<file path="src/rtl/updi_break_detect.sv">
`default_nettype none
// ============================================================================
// Module   : updi_break_detect
// Purpose  : Separates UPDI BREAK conditions from ordinary low bits on the raw
//            line and flags single and (with UPDI_BREAK_DOUBLE_EN) double breaks.
// Revision : 1.0 - initial release
// ============================================================================
module updi_break_detect #(
    parameter int BREAK_MIN_CLK = 50000,
    parameter int GAP_MAX_CLK   = 200000,
    parameter int SYNC_STAGES   = 2
) (
    input  logic       clk,
    input  logic       rst,
    input  logic       enable,
    input  logic       rx,
    output logic       in_break,
    output logic       break_det,
    output logic       double_break_det,
    output logic [7:0] break_count
);

    localparam int c_LOW_W = $clog2(BREAK_MIN_CLK + 1);
    localparam logic [c_LOW_W-1:0] c_LOW_MAX  = c_LOW_W'(BREAK_MIN_CLK);
    localparam logic [c_LOW_W-1:0] c_LOW_LAST = c_LOW_W'(BREAK_MIN_CLK - 1);
    localparam logic [c_LOW_W-1:0] c_LOW_ONE  = c_LOW_W'(1);

    generate
        if (BREAK_MIN_CLK < 2 || SYNC_STAGES < 2 || GAP_MAX_CLK < 1) begin : g_param_error
            $error("updi_break_detect: illegal parameter value");
        end
    endgenerate

    typedef enum logic [1:0] {
        S_IDLE  = 2'd0,
        S_LOW   = 2'd1,
        S_BREAK = 2'd2,
        S_GAP   = 2'd3
    } state_t;

    state_t               r_state;
    logic [SYNC_STAGES-1:0] r_sync;
    logic [c_LOW_W-1:0]   r_low_cnt;
    logic                 w_rx_s;

    // Synchroniser runs independently of enable; idle-high reset value.
    always_ff @(posedge clk) begin
        if (rst) begin
            r_sync <= '1;
        end else begin
            r_sync <= {r_sync[SYNC_STAGES-2:0], rx};
        end
    end

    assign w_rx_s = r_sync[SYNC_STAGES-1];

`ifdef UPDI_BREAK_DOUBLE_EN
    localparam int c_GAP_W = $clog2(GAP_MAX_CLK + 1);
    localparam logic [c_GAP_W-1:0] c_GAP_MAX  = c_GAP_W'(GAP_MAX_CLK);
    localparam logic [c_GAP_W-1:0] c_GAP_LAST = c_GAP_W'(GAP_MAX_CLK - 1);

    logic [c_GAP_W-1:0] r_gap_cnt;
    logic               r_armed;
`else
    assign double_break_det = 1'b0;
`endif

    always_ff @(posedge clk) begin
        if (rst) begin
            r_state     <= S_IDLE;
            r_low_cnt   <= '0;
            in_break    <= 1'b0;
            break_det   <= 1'b0;
            break_count <= 8'd0;
`ifdef UPDI_BREAK_DOUBLE_EN
            r_gap_cnt        <= '0;
            r_armed          <= 1'b0;
            double_break_det <= 1'b0;
`endif
        end else begin
            break_det <= 1'b0;
`ifdef UPDI_BREAK_DOUBLE_EN
            double_break_det <= 1'b0;
`endif
            if (!enable) begin
                r_state   <= S_IDLE;
                r_low_cnt <= '0;
                in_break  <= 1'b0;
`ifdef UPDI_BREAK_DOUBLE_EN
                r_gap_cnt <= '0;
                r_armed   <= 1'b0;
`endif
            end else begin
                case (r_state)
                    S_IDLE: begin
                        if (!w_rx_s) begin
                            r_state   <= S_LOW;
                            r_low_cnt <= c_LOW_ONE;
                        end
                    end

                    S_LOW: begin
                        if (w_rx_s) begin
                            // Too short for a break: an ordinary UART low bit.
                            r_state   <= S_IDLE;
                            r_low_cnt <= '0;
`ifdef UPDI_BREAK_DOUBLE_EN
                            r_armed   <= 1'b0;
`endif
                        end else begin
                            if (r_low_cnt != c_LOW_MAX) begin
                                r_low_cnt <= r_low_cnt + c_LOW_ONE;
                            end
                            if (r_low_cnt == c_LOW_LAST) begin
                                r_state  <= S_BREAK;
                                in_break <= 1'b1;
                            end
                        end
                    end

                    S_BREAK: begin
                        if (w_rx_s) begin
                            in_break  <= 1'b0;
                            break_det <= 1'b1;
                            r_low_cnt <= '0;
                            if (break_count != 8'hFF) begin
                                break_count <= break_count + 8'd1;
                            end
`ifdef UPDI_BREAK_DOUBLE_EN
                            r_state   <= S_GAP;
                            r_gap_cnt <= '0;
                            if (r_armed) begin
                                double_break_det <= 1'b1;
                                r_armed          <= 1'b0;
                            end else begin
                                r_armed <= 1'b1;
                            end
`else
                            r_state   <= S_IDLE;
`endif
                        end
                    end

`ifdef UPDI_BREAK_DOUBLE_EN
                    S_GAP: begin
                        if (!w_rx_s) begin
                            r_state   <= S_LOW;
                            r_low_cnt <= c_LOW_ONE;
                            r_gap_cnt <= '0;
                        end else if (r_gap_cnt == c_GAP_LAST) begin
                            // Gap too long: the pending half-pair is dropped.
                            r_state   <= S_IDLE;
                            r_gap_cnt <= c_GAP_MAX;
                            r_armed   <= 1'b0;
                        end else begin
                            r_gap_cnt <= r_gap_cnt + c_GAP_W'(1);
                        end
                    end
`endif

                    default: begin
                        r_state <= S_IDLE;
                    end
                endcase
            end
        end
    end

endmodule
`default_nettype wire

</file>
<file path="config.mk">
export PLATFORM = asap7
export DESIGN_NAME = updi_break_detect
export DESIGN_NICKNAME = d
export VERILOG_FILES = /design/src/rtl/updi_break_detect.sv
export SDC_FILE = /design/constraint.sdc
export NUM_CORES = 1
export LEC_CHECK = 0
export ABC_CLOCK_PERIOD_IN_PS = 1330
export BUFFER_PORTS_ARGS = -buffer_cell BUFx2_ASAP7_75t_R
export CAP_MARGIN = 20
export CORE_ASPECT_RATIO = 0.6
export CORE_UTILIZATION = 30
export CORNER = WC
export CTS_BUF_LIST = BUFx4_ASAP7_75t_R BUFx8_ASAP7_75t_R BUFx16f_ASAP7_75t_R
export DETAILED_ROUTE_END_ITERATION = 16
export GPL_TIMING_DRIVEN = 1
export SYNTH_ARGS = -nofsm -noshare
export SYNTH_HDL_FRONTEND = slang
export SYNTH_SLANG_ARGS = --single-unit
</file>
<file path="constraint.sdc">
# times in ps, capacitances in fF
create_clock -name clk -period 1330 [get_ports clk]
set_input_delay 199.5 -clock clk [delete_from_list [all_inputs] [get_ports clk]]
set_output_delay 199.5 -clock clk [all_outputs]
set_load 3 [all_outputs]
</file>
Yosys cells after proc, flatten, opt, wreduce, memory -nomap -nowiden
Index checks and enable logic that the tools add are counted. Widths: inputs -> output; s select.

ROM bits: 0. Word-level logic and storage cells: 45. Bits in latches: 0. Bits in registers: 30. Output and inout port bits: 11. Memories: 0. Memory bits (writable): 0. Input bits: 4.

Reduce and logical (&&, ||, !) cells: 9. Equality and inequality tests: 11. $lt $le $gt $ge: 0. Mux-type cells: 15. Bitwise gates (word level): 2. $add $sub $neg: 2. Multiply operators: 0. Divide/modulo/power cells: 0. Shift-type cells: 0.

Operators by type and width (count): $mux 16 (4); $pmux 16 s3 (1); $add 16x1->16 const B (1); $eq 16x16->1 const B (1); $ne 16x16->1 const B (1); $reduce_and 4->1 (3); $add 8x1->8 const B (1); $mux 2 (4); $ne 2x2->1 const B (4); $ne 8x8->1 const B (1); $ne 3x3->1 const B (2); $pmux 2 s3 (1); $mux 1 (4); $reduce_and 3->1 (1); $reduce_bool 3->1 (1); $reduce_or 3->1 (1); $eq 2x1->1 const B (1); $eq 2x2->1 const B (1); $logic_not 2->1 (1); $not 1->1 (2); $pmux 1 s2 (1); $reduce_bool 2->1 (1); $reduce_or 2->1 (1).

Logic depth before layout (Yosys ltp)
Gate-level depths: netlist of the first run.

Depth in word-level cells: 4. Mapped depth: 8. Gate-level depth less buffers: 5.

Worst setup path after synthesis of the first run
OpenSTA, ideal clock, no wires.

Kind: input port to flip-flop. From: input enable. To: register break_count[3]. Library setup time: 28.6 ps. Arrival time: 435.1 ps. Setup slack: 866.4 ps. Data required time: 1301.4 ps. Buffers on the path: 0. Stages: 5. Path through: INVx1 > OR4x1 > OR5x1 > XNOR2x1 > AND2x2.

Cells in the longest elaborated chain, start to end: 1.

Ends and longest elaborated chain: start: declaration (line 15) `input logic enable,`; $reduce_and 4->1 (no source line); end signal: assignment (line 127) `break_count <= break_count + 8'd1;`; end: declaration (line 20) `output logic [7:0] break_count`.

No other way between the ends. A chain may end at the register's enable or synchronous reset.

Final worst setup path of the first run
From: register break_count[4]. To: output break_count[4].

No word-level cell between the ends.

==> results of run 1 <==
stage by stage:
stage                       power, W  hold WS [ps]  std cells  instance area, um^2
after floorplan           0.00002332         67.36        178                22.60
after global placement    0.00002351         67.96        228                23.93
after detailed placement  0.00002351         68.15        228                23.93
after CTS                 0.00003696         69.04        235                24.64
after global routing      0.00003778         74.17        235                24.64
final                     0.00003676         68.76        235                24.64
cells in the mapped netlist (3+ instances only):
cell type,n,area (um^2)
DFFHQNx1,30,8.748
INVx1,20,0.8748
OR4x1,15,1.531
NAND2x1,13,1.137
AO21x1,11,0.9623
AND3x1,10,0.8748
OAI21x1,9,1.050
AND2x2,8,0.6998
NOR2x1,8,0.6998
OR2x2,8,0.6998
OR5x1,6,0.6998
BUFx3,5,0.4374
XOR2x2,5,0.8019
BUFx2,4,0.2916
OR3x1,4,0.3499
OA211x2,3,0.3499
per-layer routing:
layer,up-vias,GRT usage
M7,-,0
M3,80,0.05197
M4,15,0.01769
M2,785,0.1182
M6,0,0
M1,623,-
M5,0,0.01837
power by group:
part | total [W] | switching [W] | internal, W
sequential | 0.0000213 | 0.000000164 | 0.0000211
clock | 0.0000140 | 0.00000665 | 0.00000737
combinational | 0.00000141 | 0.000000752 | 0.000000434
final timing paths:
check | slack (ps) | depth (start not counted) | endpoint | startpoint
worst max register to register | 879 | 5 | r_low_cnt[15] | r_low_cnt[7]
worst min-delay path | 69 | 1 | r_sync[1] | r_sync[0]
worst max-delay path | 870 | 2 | break_count[4] | break_count[4]
worst min register to register | 69 | 1 | r_sync[1] | r_sync[0]
cell type report:
cell class | count | share of cell area
well taps | 48 | 0.05680
clock buffers | 7 | 0.02899
tie cells | 1 | 0.001775
repair buffers | 13 | 0.03846
inverters | 21 | 0.03787
multi-input cells | 115 | 0.4811
flip-flops and latches | 30 | 0.3550
cell families (layout without fill, tap and decap cells):
family | Yosys count | in the layout
AO/OA/AOI/OAI | 29 | 29
XOR/XNOR | 7 | 7
buffers and inverters | 32 | 41
flip-flops | 30 | 30
other | 1 | 1
AND/OR/NAND/NOR | 79 | 79
sequential cells by signal, indices dropped and copies added (netlist names):
name	count
break_count	8
r_sync	2
r_low_cnt	16
r_state	2
in_break	1
break_det	1
==> results.tsv, run 1 <==
stage	metric	value	unit
finish	fillCellCount	342	
synth	postSynth.asyncResetShare	0	
detailed_routing	ant_nets	0	
critical_path	crit_path_end_kind	primary output	
critical_path	required	1131	ps
min_path	min_path_type	reg -> reg	
critical_path	setup.worst_path.start_class	flip-flop	
timing	post-route-period-util	0.3459	
floorplanning	io_pins	15	
detailed_routing	drc	0	
floorplanning	fp.dieH	8.722	um
global_route	grt_max_degree	12	
clock_network	clock-sinks	30	
global_route	grtUsageTotal	0.04143	
clock_network	insertion_delay	77	ps
clock_network	h-tree-depth	2	
clock_network	ctsRootBufferMaster	BUFx4	
clock_network	postCtsSetupBuffers	0	
placed_design	gp_congestion	0.5381	
placed_design	io_buffer_count	13	
synth	synth.avg_cell_area	0.1270	um^2
floorplanning	die-area	115.2	um^2
synth	yosys_register_bits	30	
critical_path	slowest_delay	119	ps
detailed_routing	viasPerCell	6.396	
global_route	first_global_vias	1326	
synth	synth_xor_area_frac	0.05032	
timing	final.setup.worst_slack	869.9	ps
synth	synthAdderAreaFrac	0	
global_route	grt_pass1_wl	611	um
detailed_routing	drtPass1Iterations	3	
synth	synth-compound-area-share	0.1406	
finish	final_common_cell	DFFHQNx1	
finish	layout_common_cells	DFFHQNx1, INVx1, OR4x1	
critical_path	worst-path-max-fanout	8	
timing	slew_headroom	0.5985	
synth	syn_nets	182	
timing	rsz0062_at_grt	no	
floorplanning	initial_core_util	0.3120	
finish	antenna_cells	0	
critical_path	crit_type	reg -> out	
synth	ys_seq_area_frac	0.3871	
placed_design	dp_slack	818.1	ps
finish	final_util	0.3402	
timing	max_freq	2.173	GHz
synth	synth_ff_type	DFFHQNx1	
placed_design	hpwlAfterDp	274.8	um
critical_path	critPathTopFamily	flip-flops	
floorplanning	num_rows	24	
detailed_routing	post_drt_wl_per_cell	1.562	um
timing	setup-tns-final	0	ps
timing	report.final.slew_viol_count	0	
clock_network	cts.clk_slew.worst_paths	29	ps
status	status	complete, no violations	
detailed_routing	vias	1503	
finish	drive_gt1_frac	0.2834	
clock_network	cts-hold-fix-buffers	0	
timing	hold_viol_final	0	
detailed_routing	drt-total-wl	367	um
power_and_ir_drop	power_density	1492	mW/mm^2
synth	synthSimpleGateAreaFrac	0.3335	
detailed_routing	drtIter0Drc	43	
power_and_ir_drop	vdd_drop_max	399.7	uV
clock_network	cts_buffer_depth	2	
timing	finalClockSkew	3.728	ps
finish	area_delta_synth_final	9.032	%
synth	synth_cells	178	
clock_network	cts_tree	done	
global_route	grt_overflow	0	
clock_network	cts_resized	0	
finish	multi_input_comb_area	11.85	um^2
timing	final_period_minus_worst_setup_slack	460.1	ps
critical_path	cp_slowest_cell	DFFHQNx1	
synth	syn_area	22.60	um^2
clock_network	cts-buffers-inserted	5	
run	cap_viol_max_count	0	
floorplanning	die_w	13.20	um
critical_path	crit_chain	INVx1, BUFx2	
synth	ys_types	31	
detailed_routing	dr_wl_m3	126	um
power_and_ir_drop	p_leak	311.5	nW
detailed_routing	wl_m2	193	um
finish	fin_nets	191	
detailed_routing	dr.max_layer_used	M5	
timing	setup_viol	0	
finish	seqCellArea	8.748	um^2
detailed_routing	wl_m4	34	um
timing	worst_pin_slew	128.5	ps
critical_path	crit_buf_inv	2	
synth	synth_warnings	1	
critical_path	cp_data_arrival_time	261	ps
synth	synth_comb_area_leader	simple AND/OR/NAND/NOR gates	
floorplanning	coreArea	72.43	um^2
Power figures use the tool's default switching activity.
==> inputs of run 2 (changes only) <==
Settings changed: ABC_AREA set to 1, ABC_CLOCK_PERIOD_IN_PS 1330 to 405.
Clock period 1330 ps to 405 ps, I/O delays scaled along.
==> results.tsv, run 2 <==
stage	metric	value	unit	change
global_route	grt_overflow	0		unchanged
detailed_routing	viasPerCell	5.732		-10%
synth	ys_types	31		unchanged
timing	setup_viol	0		unchanged
finish	final_util	0.3547		+0.01454
clock_network	cts.clk_slew.worst_paths	29	ps	about the same
finish	antenna_cells	0		unchanged
detailed_routing	wl_m2	289	um	+50%
timing	worst_pin_slew	97.00	ps	-31.48 ps
synth	syn_area	31.54	um^2	+40%
placed_design	place_inst	347		+52%
clock_network	insertion_delay	79	ps	+3 ps
placed_design	placed_area	34.93	um^2	+46%
finish	reg_top3	r_low_cnt x16, break_count x8		
finish	fin_cells	362		+54%
global_route	grt_pass1_wl	919	um	+50%
min_path	worstHoldEndpoint	r_sync[0]		
global_route	grtUsageTotal	0.04938		+0.007958
clock_network	cts-buffers-inserted	5		unchanged
synth	yosys-top-cells-count	NAND2x1, NOR2x1, DFFHQNx1, INVx1, AOI21x1		
detailed_routing	wl_m4	47	um	+38%
finish	fillCellCount	518		+51%
finish	layout_common_cells	NAND2x1, NOR2x1, BUFx2		
synth	postSynth.asyncResetShare	0		unchanged
placed_design	hpwlAfterDp	440.5	um	+60%
detailed_routing	drc	0		unchanged
critical_path	worst-path-max-fanout	13		+5
synth	yosysTopAreaCellShare	0.2774		-0.1097
synth	syn_nets	264		+45%
min_path	min_delay_path_depth	2		+1
detailed_routing	drt-total-wl	562	um	+53%
power_and_ir_drop	vdd_drop_max	1021	uV	+160%
floorplanning	initial_core_util	0.3057		-0.006313
finish	area_delta_synth_final	16.04	%	
synth	yosys_register_bits	30		unchanged
timing	hold_viol_final	0		unchanged
clock_network	clock-sinks	30		unchanged
floorplanning	num_rows	29		+21%
critical_path	crit_path_end_kind	flip-flop		
run	cap_viol_max_count	0		unchanged
detailed_routing	post_drt_wl_per_cell	1.552	um	-0.59%
floorplanning	fp.dieH	9.942	um	+14%
critical_path	crit_type	reg -> reg		
clock_network	cts-hold-fix-buffers	0		unchanged
detailed_routing	dr_wl_m3	206	um	+63%
clock_network	h-tree-depth	2		unchanged
power_and_ir_drop	power_density	3825	mW/mm^2	+160%
synth	synth_ff_type	DFFHQNx1		
critical_path	r2r-start	r_state[1]		
detailed_routing	drtPass1Iterations	4		+1
finish	largest_reg_flops	16		unchanged
critical_path	timing.rr.end	r_low_cnt[5]		
clock_network	cts_buffer_depth	2		unchanged
timing	holdWs	16.50	ps	-52.26 ps
timing	report.final.slew_viol_count	0		unchanged
floorplanning	die_w	15.24	um	+15%
clock_network	cts_tree	done		
power_and_ir_drop	p_leak	473.3	nW	+52%
finish	multi_input_comb_area	19.58	um^2	+65%
timing	final_period_minus_worst_setup_slack	389.6	ps	
finish	fin_area	36.60	um^2	+49%
synth	synth.most_common_cell	NAND2x1		
finish	final_common_cell	NAND2x1		
critical_path	r2r_slack	15	ps	-863 ps
global_route	first_global_vias	1966		+48%
detailed_routing	drtIter0Drc	25		-42%
timing	post-route-period-util	0.9621		
timing	finalClockSkew	4.414	ps	+0.6856 ps
status	status	complete, no violations		
floorplanning	coreArea	103.2	um^2	+42%
placed_design	dp_slack	-18.42	ps	-836.5 ps
finish	seqCellArea	8.777	um^2	+0.33%
critical_path	cp_data_arrival_time	465	ps	+205 ps
floorplanning	die-area	151.5	um^2	+32%
timing	rsz0062_at_grt	yes		
placed_design	io_buffer_count	13		unchanged
detailed_routing	vias	2075		+38%
synth	synth_area_leaders	DFFHQNx1, NAND2x1, NOR2x1		
synth	synth.avg_cell_area	0.1213	um^2	-4.5%
clock_network	ctsRootBufferMaster	BUFx4		
critical_path	reg2regPathDepth	9		+4
finish	fin_nets	307		+61%
floorplanning	io_pins	15		unchanged
min_path	min-delay-start	rx		
global_route	grt_max_degree	14		+2
synth	yosys.area.top_type	DFFHQNx1		
timing	slew_headroom	0.6969		+0.09838
min_path	min_path_type	in -> reg		
detailed_routing	ant_nets	0		unchanged
critical_path	required	481	ps	-650 ps
synth	synth_warnings	1		unchanged
finish	drive_gt1_frac	0.3125		+0.02908
synth	ys_seq_area_frac	0.2774		-0.1097
placed_design	gp_congestion	0.5271		-2.0%
timing	final.setup.worst_slack	15.37	ps	-854.5 ps
critical_path	setup.worst_path.start_class	flip-flop		
timing	max_freq	2.567	GHz	
synth	synth_cells	260		+46%
finish	regMostFlops	r_low_cnt		
run 2: cell type report:
type                            count  area share
Clock buffer                        8     0.02829
Tie cell                            1    0.001195
Sequential cell                    30      0.2398
Tap cell                           58     0.04622
Multi-Input combinational cell    184      0.5351
Inverter                           35     0.04781
Timing Repair Buffer               46      0.1016
run 2: how the worst max path moves through the flow:
stage	cells after the start	end	slack, ps	startpoint
final	9	r_low_cnt[5]	15	r_state[1]
after global routing	10	r_low_cnt[15]	-2	r_state[1]
after CTS	9	r_low_cnt[5]	0.06	r_state[1]
after detailed placement	8	break_count[2]	-18	r_state[1]
after global placement	8	break_count[2]	-13	r_state[1]
after floorplan	8	r_low_cnt[15]	10	r_low_cnt[6]
run 2: repair_timing:
action	CTS	global route
pin swaps	0	1
setup endpoints to repair	11	11
gates cloned	0	1
setup buffers	4	2
gates resized for setup	2	3
run 2: layer usage:
metal,part of all wire,global-route usage,vias to the layer above
M1,-,-,891
M2,0.51,0.1381,1086
M3,0.37,0.06885,79
M4,0.084,0.01954,19
M5,0.032,0.01867,0
M6,0,0,0
M7,0,0,-
run 2: kinds of logic after synthesis:
family / count (synthesis) / synth area share
AOI/OAI and AO/OA: 48 / 0.1706
xor gates and xnor gates: 8 / 0.04068
buffers and inverters: 45 / 0.1003
DFF: 30 / 0.2774
other: 1 / 0.001387
and+or+nand+nor: 128 / 0.4096
run 2: power breakdown:
part,internal [W],switching [W]
registers,0.0000692,0.000000436
clock network,0.0000368,0.0000247
logic,0.00000286,0.00000561
run 2: through the flow:
stage                 power, W  setup TNS (ps)
finish               0.0001400               0
global placement    0.00008085          -81.87
floorplan           0.00007961               0
global route         0.0001443          -3.425
CTS                  0.0001414               0
detailed placement  0.00008091          -126.6
run 2: worst max-delay path, cell delays in order, from the launching register on:
cell      delay [ps]
DFFHQNx2         115
BUFx3             45
NAND3x2           23
NOR2x1            26
NAND2x1           22
OAI21x1           19
BUFx6f            40
BUFx3             41
AOI22x1           32
NOR2x2            19
==> inputs of run 3 (changes only) <==
Settings changed: CORE_UTILIZATION 30 to 55, PLACE_DENSITY set to 0.78.
==> results.tsv, run 3 (synthesis results as in run 2) <==
stage	metric	value	unit	change
status	status	complete, no violations		
finish	final_common_cell	NAND2x1		
clock_network	cts.clk_slew.worst_paths	31	ps	+2 ps
timing	final_period_minus_worst_setup_slack	390.1	ps	+0.5013 ps
finish	layout_common_cells	NAND2x1, BUFx2, NOR2x1		
clock_network	cts-buffers-inserted	5		unchanged
timing	setup-tns-final	0	ps	unchanged
clock_network	h-tree-depth	2		unchanged
floorplanning	coreArea	55.11	um^2	-47%
floorplanning	die-area	92.61	um^2	-39%
finish	multi_input_comb_area	19.58	um^2	unchanged
global_route	grt_max_degree	11		-3
timing	rsz0062_at_grt	no		
placed_design	io_buffer_count	13		unchanged
finish	antenna_cells	0		unchanged
detailed_routing	drtPass1Iterations	3		-1
critical_path	crit_path_end_kind	flip-flop		
global_route	grt_pass1_wl	890	um	-3.2%
global_route	first_global_vias	1940		-1.3%
critical_path	crit_chain	BUFx3, NAND2x1, NOR2x2, NAND2x1, NOR2x1, AOI21x1, BUFx3, AOI21x1, NAND2x1, NOR2x2		
power_and_ir_drop	vdd_drop_max	2904	uV	+180%
clock_network	ctsRootBufferMaster	BUFx4		
detailed_routing	drt-total-wl	535	um	-4.8%
timing	worst_pin_slew	105.2	ps	+8.201 ps
clock_network	insertion_delay	78	ps	about the same
detailed_routing	post_drt_wl_per_cell	1.529	um	-1.5%
floorplanning	io_pins	15		unchanged
clock_network	cts-hold-fix-buffers	0		unchanged
min_path	min-delay-start	rx		
placed_design	gp_congestion	0.5682		+7.8%
critical_path	setup.worst_path.start_class	flip-flop		
run	cap_viol_max_count	0		unchanged
critical_path	r2r-start	r_sync[1]		
critical_path	cp_slowest_cell	DFFHQNx1		
timing	max_freq	2.563	GHz	-0.13%
detailed_routing	drtIter0Drc	32		+28%
critical_path	cp_common_cell	NAND2x1		
clock_network	cts_tree	done		
clock_network	cts_buffer_depth	2		unchanged
finish	final_util	0.6566		+0.3019
global_route	grtUsageTotal	0.07655		+0.02717
finish	drive_gt1_frac	0.3117		-0.0008117
detailed_routing	ant_nets	0		unchanged
min_path	min_path_type	in -> reg		
finish	reg_top3	r_low_cnt x16, break_count x8		
detailed_routing	viasPerCell	6.109		+6.6%
power_and_ir_drop	p_leak	473.9	nW	+0.14%
critical_path	startpoint	r_sync[1]		
critical_path	cp_data_arrival_time	464	ps	about the same
finish	fin_nets	311		+1.3%
timing	holdWs	15.18	ps	-1.323 ps
power_and_ir_drop	power_density	3605	mW/mm^2	-5.8%
clock_network	clock-sinks	30		unchanged
timing	report.final.slew_viol_count	0		unchanged
floorplanning	initial_core_util	0.5722		+0.2665
critical_path	worst-path-max-fanout	6		-7
critical_path	slowest_delay	114	ps	about the same
critical_path	crit_type	reg -> reg		
timing	post-route-period-util	0.9633		+0.001238
finish	fillCellCount	292		-44%
timing	slew_headroom	0.6713		-0.02563
finish	regMostFlops	r_low_cnt		
placed_design	hpwlAfterDp	430.3	um	-2.3%
floorplanning	num_rows	21		-28%
timing	setup_viol	0		unchanged
floorplanning	fp.dieH	7.865	um	-21%
finish	seqCellArea	8.748	um^2	-0.33%
finish	largest_reg_flops	16		unchanged
timing	hold_viol_final	0		unchanged
detailed_routing	drc	0		unchanged
finish	area_delta_synth_final	14.75	%	
timing	finalClockSkew	4.887	ps	+0.4732 ps
critical_path	required	479	ps	-2 ps
floorplanning	die_w	11.78	um	-23%
global_route	grt_overflow	0		unchanged
detailed_routing	vias	2138		+3.0%
==> run 3: cell count changes in the layout (fill, tap and decap cells not counted) <==
cell      delta
INVx1        +1
DFFHQNx2     -2
BUFx2        +4
BUFx4        +1
BUFx8        -2
DFFHQNx1     +2
==> run 3: layer usage <==
metal,track usage,vias up,wire length (um)
M7,0,-,0
M1,-,900,-
M5,0.01722,0,10
M3,0.1205,102,216
M6,0,0,0
M2,0.2136,1120,256
M4,0.02496,16,52
==> run 3: timing repair <==
action,CTS,global route
cloned,0,0
setup buffers,1,3
gates resized for setup,0,0
setup endpoints to repair,2,3
pin swaps,0,0
==> run 3: layout make-up <==
class	count	share of cell area
multi-input combinational	184	0.5411
sequential	30	0.2417
timing repair buffer	50	0.1108
inverter	35	0.04795
tap	42	0.03384
clock buffer	7	0.02176
clock inverter	1	0.001612
tie	1	0.001209
==> run 3: stage by stage <==
| step | total power, W | setup WS, ps | area, um^2 | cells |
|---|---|---|---|---|
| after floorplan | 0.00007961 | 9.590 | 31.54 | 260 |
| after global placement | 0.00008070 | 5.854 | 35.01 | 338 |
| after detailed placement | 0.00008080 | -3.544 | 35.01 | 338 |
| after CTS | 0.0001307 | 2.832 | 35.94 | 347 |
| after global routing | 0.0001342 | 2.551 | 36.19 | 350 |
| final | 0.0001305 | 14.87 | 36.19 | 350 |
==> run 3: final timing paths <==
path / slack [ps] / endpoint / cells past startpoint
worst max-delay path: 15 / r_low_cnt[15] / 10
worst min-delay path: 15 / r_sync[0] / 2
worst max register to register: 15 / r_low_cnt[15] / 10
worst min register to register: 77 / r_sync[1] / 1
==> run 3: report_power, final <==
part | internal [W] | total [W] | leakage, nW | switching [W]
Sequential | 0.0000691 | 0.0000696 | 76.8 | 0.000000386
Combinational | 0.00000308 | 0.00000913 | 383 | 0.00000567
Clock | 0.0000278 | 0.0000517 | 13.9 | 0.0000240
Total | 0.000100 | 0.000130 | 474 | 0.0000300
==> run 3: worst max-delay path: cells and delay by family (launching register included) <==
family	cells	cell delay [ps]
simple gates	6	138
flops	1	114
buf+inv	2	91
compound gates	2	43
